**src/rtl/dm_pkg.sv**
```systemverilog
// Shared load-type codes, FSM encoding and RAM latency bounds for dm_reader.
package dm_pkg;

  typedef enum logic [2:0] {
    LD_LW  = 3'b000,
    LD_LH  = 3'b001,
    LD_LHU = 3'b010,
    LD_LB  = 3'b011,
    LD_LBU = 3'b100
  } ld_type_e;

  typedef enum logic [1:0] {
    S_IDLE,
    S_ISSUE,
    S_WAIT,
    S_RESP
  } state_e;

  localparam int MEM_LAT_MIN = 1;
  localparam int MEM_LAT_MAX = 4;
  localparam int CNT_W       = 3;

  // Request fields held from accept until the response is built.
  typedef struct packed {
    logic [31:0] pc;
    logic [2:0]  typ;
    logic [1:0]  lo;
    logic        bad;
  } ld_req_t;

  function automatic logic type_legal(input logic [2:0] t);
    return t <= LD_LBU;
  endfunction

  function automatic logic misaligned(input logic [2:0] t, input logic [1:0] a);
    case (t)
      LD_LW:         return a != 2'b00;
      LD_LH, LD_LHU: return a[0];
      default:       return 1'b0;
    endcase
  endfunction

endpackage

```
**src/rtl/load_ext.sv**
```systemverilog
// Lane select and sign/zero extension of a RAM word for one load.
module load_ext
  import dm_pkg::*;
(
  input  logic [31:0] word,
  input  logic [1:0]  addr,
  input  logic [2:0]  typ,
  output logic [31:0] result
);

  logic [7:0]  b;
  logic [15:0] h;

  always_comb begin
    b      = '0;
    h      = '0;
    result = '0;
    case (addr)
      2'b00:   b = word[7:0];
      2'b01:   b = word[15:8];
      2'b10:   b = word[23:16];
      default: b = word[31:24];
    endcase
    h = addr[1] ? word[31:16] : word[15:0];
    case (typ)
      LD_LW:   result = word;
      LD_LH:   result = {{16{h[15]}}, h};
      LD_LHU:  result = {16'h0, h};
      LD_LB:   result = {{24{b[7]}}, b};
      LD_LBU:  result = {24'h0, b};
      default: result = '0;
    endcase
  end

endmodule

```
**src/rtl/dm_reader.sv**
```systemverilog
// Single-outstanding data-memory load unit: issue, wait MEM_LAT, extend, respond.
// Define DM_READER_ALIGN_CHECK_EN to reject misaligned lw/lh/lhu without a RAM read.
module dm_reader
  import dm_pkg::*;
#(
  parameter int ADDR_W  = 10,
  parameter int MEM_LAT = 1
) (
  input  logic              clk,
  input  logic              reset,
  input  logic              req_valid,
  output logic              req_ready,
  input  logic [31:0]       req_addr,
  input  logic [2:0]        req_type,
  input  logic [31:0]       req_pc,
  output logic              mem_en,
  output logic [ADDR_W-1:0] mem_addr,
  input  logic [31:0]       mem_rdata,
  output logic              resp_valid,
  input  logic              resp_ready,
  output logic [31:0]       resp_data,
  output logic [31:0]       resp_pc,
  output logic              resp_err
);

  localparam int LAT = (MEM_LAT < MEM_LAT_MIN) ? MEM_LAT_MIN :
                       (MEM_LAT > MEM_LAT_MAX) ? MEM_LAT_MAX : MEM_LAT;
  localparam logic [CNT_W-1:0] LAT_C = CNT_W'(LAT);

  state_e           state;
  ld_req_t          cap;
  logic [CNT_W-1:0] cnt;
  logic [31:0]      ext;
  logic             acc_bad;

  if (ADDR_W < 30) begin : g_hi
    logic unused_hi;
    assign unused_hi = &{1'b0, req_addr[31:ADDR_W+2]};
  end

  always_comb begin
    acc_bad = !type_legal(req_type);
`ifdef DM_READER_ALIGN_CHECK_EN
    acc_bad = acc_bad || misaligned(req_type, req_addr[1:0]);
`endif
  end

  // Gated by reset so the port reads 0 while held and 1 as soon as released.
  assign req_ready = reset && (state == S_IDLE);

  load_ext u_ext (
    .word   (mem_rdata),
    .addr   (cap.lo),
    .typ    (cap.typ),
    .result (ext)
  );

  always_ff @(posedge clk or negedge reset) begin
    if (!reset) begin
      state      <= S_IDLE;
      cap        <= '0;
      cnt        <= '0;
      mem_en     <= 1'b0;
      mem_addr   <= '0;
      resp_valid <= 1'b0;
      resp_err   <= 1'b0;
      resp_data  <= '0;
      resp_pc    <= '0;
    end else begin
      mem_en <= 1'b0;
      case (state)
        S_IDLE: begin
          if (req_valid) begin
            cap      <= '{pc: req_pc, typ: req_type, lo: req_addr[1:0], bad: acc_bad};
            mem_addr <= req_addr[ADDR_W+1:2];
            mem_en   <= !acc_bad;
            state    <= S_ISSUE;
          end
        end
        S_ISSUE: begin
          if (cap.bad) begin
            resp_valid <= 1'b1;
            resp_err   <= 1'b1;
            resp_data  <= '0;
            resp_pc    <= cap.pc;
            state      <= S_RESP;
          end else begin
            cnt   <= CNT_W'(1);
            state <= S_WAIT;
          end
        end
        S_WAIT: begin
          // The ISSUE cycle is count zero; rdata is live on the last WAIT cycle.
          if (cnt == LAT_C) begin
            cnt        <= '0;
            resp_valid <= 1'b1;
            resp_err   <= 1'b0;
            resp_data  <= ext;
            resp_pc    <= cap.pc;
            state      <= S_RESP;
          end else begin
            cnt <= cnt + 1'b1;
          end
        end
        S_RESP: begin
          if (resp_ready) begin
            resp_valid <= 1'b0;
            state      <= S_IDLE;
          end
        end
        default: state <= S_IDLE;
      endcase
    end
  end

endmodule

```
**config.mk**
```make
export PLATFORM = asap7
export DESIGN_NAME = dm_reader
export DESIGN_NICKNAME = d
export VERILOG_FILES = /design/src/rtl/dm_pkg.sv /design/src/rtl/load_ext.sv /design/src/rtl/dm_reader.sv
export SDC_FILE = /design/constraint.sdc
export NUM_CORES = 1
export LEC_CHECK = 0
export BUFFER_PORTS_ARGS = -buffer_cell BUFx2_ASAP7_75t_R
export CAP_MARGIN = 10
export CELL_PAD_IN_SITES_DETAIL_PLACEMENT = 1
export CELL_PAD_IN_SITES_GLOBAL_PLACEMENT = 1
export CORE_MARGIN = 1.2
export CORE_UTILIZATION = 40
export CORNER = TC
export CTS_BUF_LIST = BUFx4_ASAP7_75t_R BUFx8_ASAP7_75t_R BUFx16f_ASAP7_75t_R
export DETAILED_ROUTE_END_ITERATION = 8
export GPL_ROUTABILITY_DRIVEN = 1
export PLACE_DENSITY_LB_ADDON = 0.1
export SLEW_MARGIN = 20
export SYNTH_ARGS = -nofsm -noshare
export SYNTH_HDL_FRONTEND = slang
export SYNTH_SLANG_ARGS = --single-unit
```
**constraint.sdc**
```tcl
# times in ps, capacitances in fF
create_clock -name clk -period 430 [get_ports clk]
set_clock_uncertainty 15 [all_clocks]
set_input_delay 86 -clock clk [delete_from_list [all_inputs] [get_ports clk]]
set_output_delay 86 -clock clk [all_outputs]
set_load 2 [all_outputs]
```
==> metrics.txt, run 1 <==
Cell Pwr Density=18560 mW/mm^2; GRT overflow=0; Cells after DPL=948; Syn Inst Count=593; leakage power=79.12 nW; Seq/Total Area, Yosys=52.54%; Core Region=209.4 sq um; Fmax=2.673 GHz; Tmin final=374.2 ps; CTS Root Buffer Type=BUFx4; final wirelength=2.109 mm; Ys Warns=1; Slowest Stage Delay on Critical Path=104 ps; cts hold-fix bufs=43; max-capacitance violation count=0; Slew HR=33.95%; # H-tree levels=4; CP max stage cell=DFFASRHQNx1; Clock Latency Late Sink=106 ps; critical path capture point type=output pin; clock-pin slew on the worst setup and hold paths=14 ps; Die Wd=17.11 um; DPL Wire Length=1.512 mm; Placer Congestion=0.5479; commonest non-fill, non-tap cells in the layout=222 x BUFx2, 120 x DFFASRHQNx1, 120 x TIEHIx1, 87 x INVx1, 85 x AO21x1; DRT antenna net count=0; setup repair after global routing missed its margin=false; first-pass detailed-route iteration total=3; delay-heaviest family, CP=flip-flops; CP Data Required Time=329 ps; Final TNS setup=0 ps; GRT Total Usage=8.685%; Startpoint Class=flip-flop; clock sinks=120; DIE HEIGHT=17.11 um; worst-margin pin slew=211.3 ps; via/cell ratio=6.293; # nets final=1027; HP Class=input port to flip-flop; CP bufs+invs=1; PortBufs=160; Yosys cell types=29; drc violations=0; wire per inst=2.024 um; Crit Path Max Fanout=11; Setup Fix Bufs, Post-CTS=0; FP Rows=53; n_diodes=0; CP Cell Sequence=AND3x1 > BUFx2; final worst path period share=87.02%; DR vias=6557; vias in the first global route=6504; clock tree buffer depth=2; area grow syn2layout=33.50%; Initial Utilization=41.34%; Avg Inst Size Synth=0.1460 sq um; max-slew violation count=0; TritonCTS Buffers=17; first-pass GRT wire length=3.331 mm; fin cells=1042; final hold vios=0; Setup-failing EPs final=0; status=completed; largest net degree at the start of global routing=81; Starting DRT DRC Count=159; peak supply drop=4503 uV; mapped cell area=86.58 sq um; CP Data Arrival Time=273 ps; Ports=181; CTS tree=built; share of layout cells above drive strength 1=39.64%; critical path type=flip-flop to output pin; flops & latches, synth=120; Die ar.=292.8 sq um; cts repair resizes=0; leading cell type in the layout, fill and taps excluded=BUFx2
cells by family after synthesis:
family	after synthesis	synth area share [%]
flip-flops	120	52.54
XOR/XNOR	1	0.1852
buffers and inverters	127	8.555
other	1	0.05052
AO/OA/AOI/OAI	204	24.01
AND/OR/NAND/NOR	140	14.65
flip-flops by register name, summed over array words and instances, names as in the netlist:
| name | flops |
|---|---|
| resp_valid | 1 |
| resp_err | 1 |
| resp_data | 32 |
| mem_en | 1 |
| state | 2 |
| cap | 38 |
| cnt | 3 |
| mem_addr | 10 |
| resp_pc | 32 |
power breakdown:
group / internal (W) / switching (W)
clock: 0.000286 / 0.000173
combinational: 0.000496 / 0.000508
sequential: 0.000574 / 0.000108
total: 0.00136 / 0.000788
per-stage QoR:
stage / total power (W) / setup WS (ps) / hold WS, ps / cell area, sq um / util (%)
after global placement: 0.001665 / 87.15 / 49.86 / 104.2 / 49.75
final: 0.002145 / 55.82 / 3.518 / 115.6 / 55.19
after CTS: 0.002156 / 54.47 / 0.07135 / 114.1 / 54.49
after global routing: 0.002232 / 46.94 / 0.02526 / 115.6 / 55.19
after detailed placement: 0.001687 / 84.24 / 52.85 / 104.2 / 49.75
after floorplan: 0.001502 / 159.3 / 46.12 / 91.78 / -
cell type report:
cell class              count  area, sq um
fillers                  1527        93.84
flip-flops and latches    120        45.49
multi-input cells         345        33.64
repair buffers            232        17.41
clock buffers              18        5.409
tie cells                 120        5.249
inverters                  88        3.893
well taps                 106        3.091
clock inverters            13        1.400
per-layer routing:
layer  share of wire, %  GRT usage [%]  wire, um  up-vias
M7                    0              0         0        -
M6                    0              0         0        0
M5                  3.9          3.073        83        0
M4                  9.3          3.832       196       97
M3                   49          17.07      1031      354
M2                   38          18.71       798     3621
M1                    -              -         -     2485
synth_stat cells (all sizes together):
cell type / n / area [sq um]
AO32: 17 / 1.983
OAI21: 27 / 3.149
XOR2: 1 / 0.1604
AOI21: 3 / 0.3499
TIEHI: 1 / 0.04374
AND3: 10 / 0.8748
AO221: 7 / 1.021
NOR2: 38 / 3.324
DFFASRHQN: 120 / 45.49
OA21: 60 / 6.124
BUF: 39 / 3.514
AO21: 85 / 7.436
OR2: 1 / 0.08748
AND2: 39 / 3.470
INV: 88 / 3.893
NAND2: 42 / 3.791
AND5: 1 / 0.2916
OA211: 2 / 0.2333
OR3: 6 / 0.5395
OR4: 3 / 0.3062
AOI211: 2 / 0.3499
OAI22: 1 / 0.1458
final timing paths:
check	start	end	slack, ps	depth (start not counted)
worst min register to register	cap[0]$_DFFE_PN0P_	cap[0]$_DFFE_PN0P_	52	1
max in group asynchronous	reset	resp_pc[18]$_DFFE_PN0P_	281	4
worst max register to register	state[0]$_DFFE_PN0P_	resp_data[1]$_DFFE_PN0P_	83	6
min in group asynchronous	reset	cap[15]$_DFFE_PN0P_	12	4
worst min-delay path	req_pc[0]	cap[6]$_DFFE_PN0P_	4	3
worst max-delay path	state[0]$_DFFE_PN0P_	req_ready	56	2
worst register-to-register path, delay by kind of cell, from the launching register on:
kind | cells | stage delay [ps]
compound gates | 2 | 67
buf+inv | 1 | 46
flops | 1 | 102
simple gates | 3 | 107
Note: power is estimated with default switching activity, not from simulation.
==> run 2: changes to the inputs <==
PLACE_DENSITY = 0.8   (was not set)
PLACE_DENSITY_LB_ADDON = not set   (was 0.1)
==> metrics.txt, run 2 (same netlist as run 1, synthesis figures left out) <==
leading cell type in the layout, fill and taps excluded=BUFx2; Reg2Reg Setup Slack=58 ps (-24 ps); final worst path period share=86.42% (-0.60 points); Placer Congestion=0.5507 (+0.51%); Core Region=209.4 sq um (unchanged); hold path startpoint=req_pc[23]; Pwr Total=0.002143 W (about the same); CTS tree=built; first-pass detailed-route iteration total=4 (+1); Fmax=2.691 GHz (+0.69%); critical path type=flip-flop to flip-flop; biggest regs=cap: 38 flops, resp_data: 32 flops, resp_pc: 32 flops; Startpoint Class=flip-flop; Cell Pwr Density=18510 mW/mm^2 (-0.25%); delay-heaviest family, CP=simple AND/OR/NAND/NOR gates; DRT antenna net count=0 (unchanged); CP Data Required Time=501 ps (+172 ps); Clock Latency Late Sink=108 ps (+2 ps); Ports=181 (unchanged); Setup-failing EPs final=0 (unchanged); # H-tree levels=4 (unchanged); hold path cells=3 (unchanged); Largest Register=cap; clock-pin slew on the worst setup and hold paths=15 ps (about the same); Crit Reg-Reg Startpoint=state[0]$_DFFE_PN0P_; GRT overflow=0 (unchanged); Finished Core Util=55.28% (+0.091 points); finished layout cell area=115.8 sq um (+0.16%); PortBufs=160 (unchanged); via/cell ratio=6.303 (+0.17%); CP Cell Sequence=AND5x2 > OR2x2 > BUFx6f > NAND2x1 > OA21x2; Tmin final=371.6 ps (-2.574 ps); failing checks=hold timing; final hold vios=1 (+1); DR vias=6568 (+0.17%); Setup Fix Bufs, Post-CTS=0 (unchanged); commonest non-fill, non-tap cells in the layout=222 x BUFx2, 120 x DFFASRHQNx1, 120 x TIEHIx1, 87 x INVx1, 85 x AO21x1; DPL Wire Length=1.431 mm (-5.4%); DIE HEIGHT=17.11 um (unchanged); CP Data Arrival Time=443 ps (+169 ps); Initial Utilization=41.34% (unchanged); vias in the first global route=6374 (-2.0%); worst hold endpoint=cap[29]$_DFFE_PN0P_; Worst R2R Path Depth=5 (-1); wire per inst=1.993 um (-1.5%); share of layout cells above drive strength 1=39.64% (unchanged); placed inst area=104.2 sq um (unchanged); area grow syn2layout=33.71%; first-pass GRT wire length=3.245 mm (-2.6%); n_diodes=0 (unchanged); TritonCTS Buffers=17 (unchanged); M4 Wirelength=185 um (-5.6%); CP bufs+invs=1 (unchanged); DR WL M3=1.035 mm (+0.39%); max-slew violation count=0 (unchanged); Starting DRT DRC Count=152 (-4.4%); CP max stage cell=DFFASRHQNx1; critical path capture point type=flip-flop; status=finished with violations; leakage power=79.14 nW (about the same); drc violations=0 (unchanged); hold_ws=-0.4163 ps (-3.934 ps); Slowest Stage Delay on Critical Path=102 ps (-2 ps); # nets final=1027 (unchanged); Die Wd=17.11 um (unchanged); worst-margin pin slew=163.9 ps (-47.41 ps); Final TNS setup=0 ps (unchanged); Crit Path Max Fanout=64 (+53); reg2reg end=resp_pc[27]$_DFFE_PN0P_; setup repair after global routing missed its margin=false; Slew HR=48.77% (+15 points); largest net degree at the start of global routing=121 (+49%); clock sinks=120 (unchanged); GRT Total Usage=8.501% (-0.18 points); M2 wire length=780 um (-2.3%); final wirelength=2.077 mm (-1.5%); Die ar.=292.8 sq um (unchanged); FP Rows=53 (unchanged); peak supply drop=5181 uV (+15%); max-capacitance violation count=0 (unchanged); Largest register FFs=38 (unchanged); CTS Root Buffer Type=BUFx4; clock tree buffer depth=2 (unchanged); HP Class=input port to flip-flop
-- run 2: cell type report --
| cell class | count | area (sq um) |
|---|---|---|
| clock buffers | 18 | 5.409 |
| tie cells | 120 | 5.249 |
| clock inverters | 13 | 1.589 |
| multi-input cells | 345 | 33.64 |
| fillers | 1525 | 93.65 |
| flip-flops and latches | 120 | 45.49 |
| well taps | 106 | 3.091 |
| inverters | 88 | 3.893 |
| repair buffers | 232 | 17.41 |
-- run 2: layer usage --
layer	part of all wire [%]	track usage, %	up-vias
M1	-	-	2485
M2	38	18.62	3640
M3	50	16.98	358
M4	8.9	3.202	85
M5	3.7	2.856	0
M6	0	0	0
M7	0	0	-
-- run 2: power by group --
group / switching [W] / internal (W) / total (W)
clock network: 0.000173 / 0.000286 / 0.000459
registers: 0.000112 / 0.000574 / 0.000686
logic: 0.000502 / 0.000496 / 0.000998
-- run 2: timing repair --
item,in CTS,in global routing
hold endpoints to repair,35,26
gates resized for setup,0,0
endpoints found under the setup margin,0,0
hold buffers,37,26
-- run 2: metrics by stage --
step | cells | setup slack, ps
final | 1042 | 58.40
after global routing | 1042 | 47.60
after CTS | 1016 | 57.63
after detailed placement | 948 | 77.30
after global placement | 948 | 76.54
after floorplan | 712 | 159.3
-- run 2: how the worst max path moves through the flow --
stage / slack [ps] / start / end / cells past startpoint
finish: 58 / state[0]$_DFFE_PN0P_ / resp_pc[27]$_DFFE_PN0P_ / 5
global route: 48 / state[0]$_DFFE_PN0P_ / resp_pc[27]$_DFFE_PN0P_ / 5
CTS: 58 / state[0]$_DFFE_PN0P_ / req_ready / 2
detailed placement: 77 / state[0]$_DFFE_PN0P_ / resp_pc[14]$_DFFE_PN0P_ / 5
global placement: 77 / state[0]$_DFFE_PN0P_ / resp_pc[10]$_DFFE_PN0P_ / 5
floorplan: 159 / state[0]$_DFFE_PN0P_ / resp_pc[10]$_DFFE_PN0P_ / 7
-- run 2: worst reg2reg max path, delay by kind of cell (launching register included) --
family,cells,stage delay [ps]
compound gates,1,27
buf+inv,1,28
flops,1,102
simple gates,3,181
==> run 3: changes to the inputs <==
CORE_UTILIZATION = 38   (was 40)
clock period = 330 ps   (was 430 ps; I/O delays follow)
==> metrics.txt, run 3 (same netlist as run 1, synthesis figures left out) <==
# nets final=1133 (+10%); CP Data Required Time=411 ps (-90 ps); Starting DRT DRC Count=163 (+7.2%); sw frac=37.11% (+0.42 points); Largest Register=cap; Clock Latency Late Sink=107 ps (about the same); Int Power=0.001861 W (+37%); Largest register FFs=38 (unchanged); filler cell count=1634 (+7.1%); status=finished with violations; drc violations=0 (unchanged); FP Rows=55 (+3.8%); area grow syn2layout=45.03%; TritonCTS Buffers=17 (unchanged); area of the multi-input gates=33.75 sq um (+0.35%); DIE HEIGHT=17.49 um (+2.2%); Setup-failing EPs final=2 (+2); clock tree buffer depth=2 (unchanged); GRT Total Usage=9.553% (+1.1 points); final setup margin=-0.9345 ps (-59.33 ps); CTS tree=built; DR vias=7138 (+8.7%); Crit Reg-Reg Startpoint=state[1]$_DFFE_PN0P_; Reg power frac=30.0% (-2.0 points); failing checks=setup timing; Ports=181 (unchanged); worst hold endpoint=cap[1]$_DFFE_PN0P_; Cell Pwr Density=23570 mW/mm^2 (+27%); register area=45.49 sq um (unchanged); wire per inst=2.064 um (+3.6%); Slew HR=43.07% (-5.7 points); DPL Wire Length=1.445 mm (+1.0%); Gate power share=48.5% (+1.9 points); hold path startpoint=req_addr[0]; M3 GRT Util=21.06% (+4.1 points); GR M2 Demand/Resource=19.18% (+0.56 points); vias in the first global route=7224 (+13%); Cells after DPL=961 (+1.4%); first-pass GRT wire length=3.694 mm (+14%); HP Class=input port to flip-flop; fin cells=1153 (+11%); n_diodes=0 (unchanged); first-pass detailed-route iteration total=4 (unchanged); Fmax=3.022 GHz (+12%); via/cell ratio=6.191 (-1.8%); max-slew violation count=0 (unchanged); critical path capture point type=flip-flop; busiest layer in global routing=M3; Final TNS setup=-1.820 ps (-1.820 ps); reg2reg end=cap[13]$_DFFE_PN0P_; setup repair after global routing missed its margin=false; Reg2Reg Setup Slack=-0.9 ps (-59 ps); critical path type=flip-flop to flip-flop; PortBufs=160 (unchanged); Clock Power Share=21.4% (about the same); GRT overflow=0 (unchanged); net switching power=0.001098 W (+40%); leading cell type in the layout, fill and taps excluded=BUFx2; commonest non-fill, non-tap cells in the layout=315 x BUFx2, 120 x DFFASRHQNx1, 120 x TIEHIx1, 87 x INVx1, 85 x AO21x1; final worst path period share=100.3% (+14 points); CTS Root Buffer Type=BUFx4; share of layout cells above drive strength 1=46.02% (+6.4 points); hold path cells=4 (+1); Placer Congestion=0.5409 (-1.8%); Die Wd=17.49 um (+2.2%); max-capacitance violation count=0 (unchanged); Startpoint Class=flip-flop; worst-margin pin slew=182.2 ps (+18.25 ps); Initial Utilization=38.84% (-2.5 points); largest net degree at the start of global routing=121 (unchanged); Crit Path Max Fanout=80 (+25%); CP Data Arrival Time=412 ps (-30 ps); M4 usage=3.158% (-0.043 points); final hold vios=0 (-1); biggest regs=cap: 38 flops, resp_data: 32 flops, resp_pc: 32 flops; clock-pin slew on the worst setup and hold paths=15 ps (about the same); final wirelength=2.380 mm (+15%); clock sinks=120 (unchanged); leakage power=88.54 nW (+12%); # H-tree levels=4 (unchanged); Tmin final=330.9 ps (-40.67 ps); peak supply drop=6196 uV (+20%); Core Region=222.9 sq um (+6.5%); DRT antenna net count=0 (unchanged); Die ar.=306.0 sq um (+4.5%); Worst R2R Path Depth=6 (+1)
-- run 3: changes by cell type in the layout (fill, tap and decap cells not counted) --
cell	delta
NOR2x2	+2
INVx6	+1
INVx3	-5
CKINVDCx8	+1
BUFx6f	-2
BUFx3	+14
NOR2x1	-2
BUFx2	+93
BUFx24	+1
CKINVDCx6p67	+2
CKINVDCx5p33	+2
-- run 3: timing repair --
| item | in CTS | in global routing |
|---|---|---|
| resized for setup | 2 | 2 |
| hold endpoints to repair | 203 | 3 |
| setup buffers | 2 | 2 |
| endpoints found under the setup margin | 1 | 18 |
| hold buffers | 154 | 3 |
| gates cloned | 0 | 0 |
-- run 3: critical path: stages, from the launching register on --
cell and delay (ps):
DFFASRHQNx1 72, BUFx3 35, AND3x1 36, BUFx24 33, NOR2x1 28, AO21x1 27
BUFx2 20
-- run 3: final cells by class --
cell class                 instances  share of cell area (%)
inverter                          88                   3.100
sequential                       120                   36.23
multi-input combinational        345                   26.88
clock buffer                      18                   4.308
clock inverter                    14                   2.392
tap                              110                   2.555
tie                              120                   4.180
timing repair buffer             338                   20.36
-- run 3: power groups by stage --
stage | clock [W] | combinational, W | sequential (W)
2_1_floorplan | 0 | 0.00109 | 0.000867
3_3_place_gp | 0 | 0.00131 | 0.000892
3_5_place_dp | 0 | 0.00132 | 0.000896
4_1_cts | 0.000640 | 0.00142 | 0.000885
5_1_grt | 0.000658 | 0.00151 | 0.000904
6_report | 0.000635 | 0.00144 | 0.000889
-- run 3: worst max-delay path by stage --
stage                                      to            startpoint
floorplan             resp_pc[10]$_DFFE_PN0P_  state[0]$_DFFE_PN0P_
global route                        req_ready  state[0]$_DFFE_PN0P_
CTS                                 req_ready  state[1]$_DFFE_PN0P_
detailed placement  resp_data[16]$_DFFE_PN0P_  state[0]$_DFFE_PN0P_
global placement    resp_data[18]$_DFFE_PN0P_    cap[1]$_DFFE_PN0P_
finish                    cap[13]$_DFFE_PN0P_  state[1]$_DFFE_PN0P_
-- run 3: stage by stage --
step                instance area (sq um)  utilization (%)  worst slack [ps]  power, W  hold slack, ps
finish                              125.6            56.32           -0.9345  0.002960           2.620
global placement                    105.3            47.24             33.85  0.002199           51.37
floorplan                           91.78                -             59.31  0.001957           29.84
CTS                                 125.2            56.16             1.138  0.002950          0.2184
detailed placement                  105.3            47.24             28.55  0.002218           51.79
global route                        125.6            56.32             1.349  0.003075           1.156
-- run 3: metal layers --
metal / vias to the layer above / wire length (um)
M1: 2698 / -
M2: 3956 / 820
M3: 370 / 1263
M4: 112 / 192
M5: 2 / 103
M6: 0 / 0
M7: - / 0
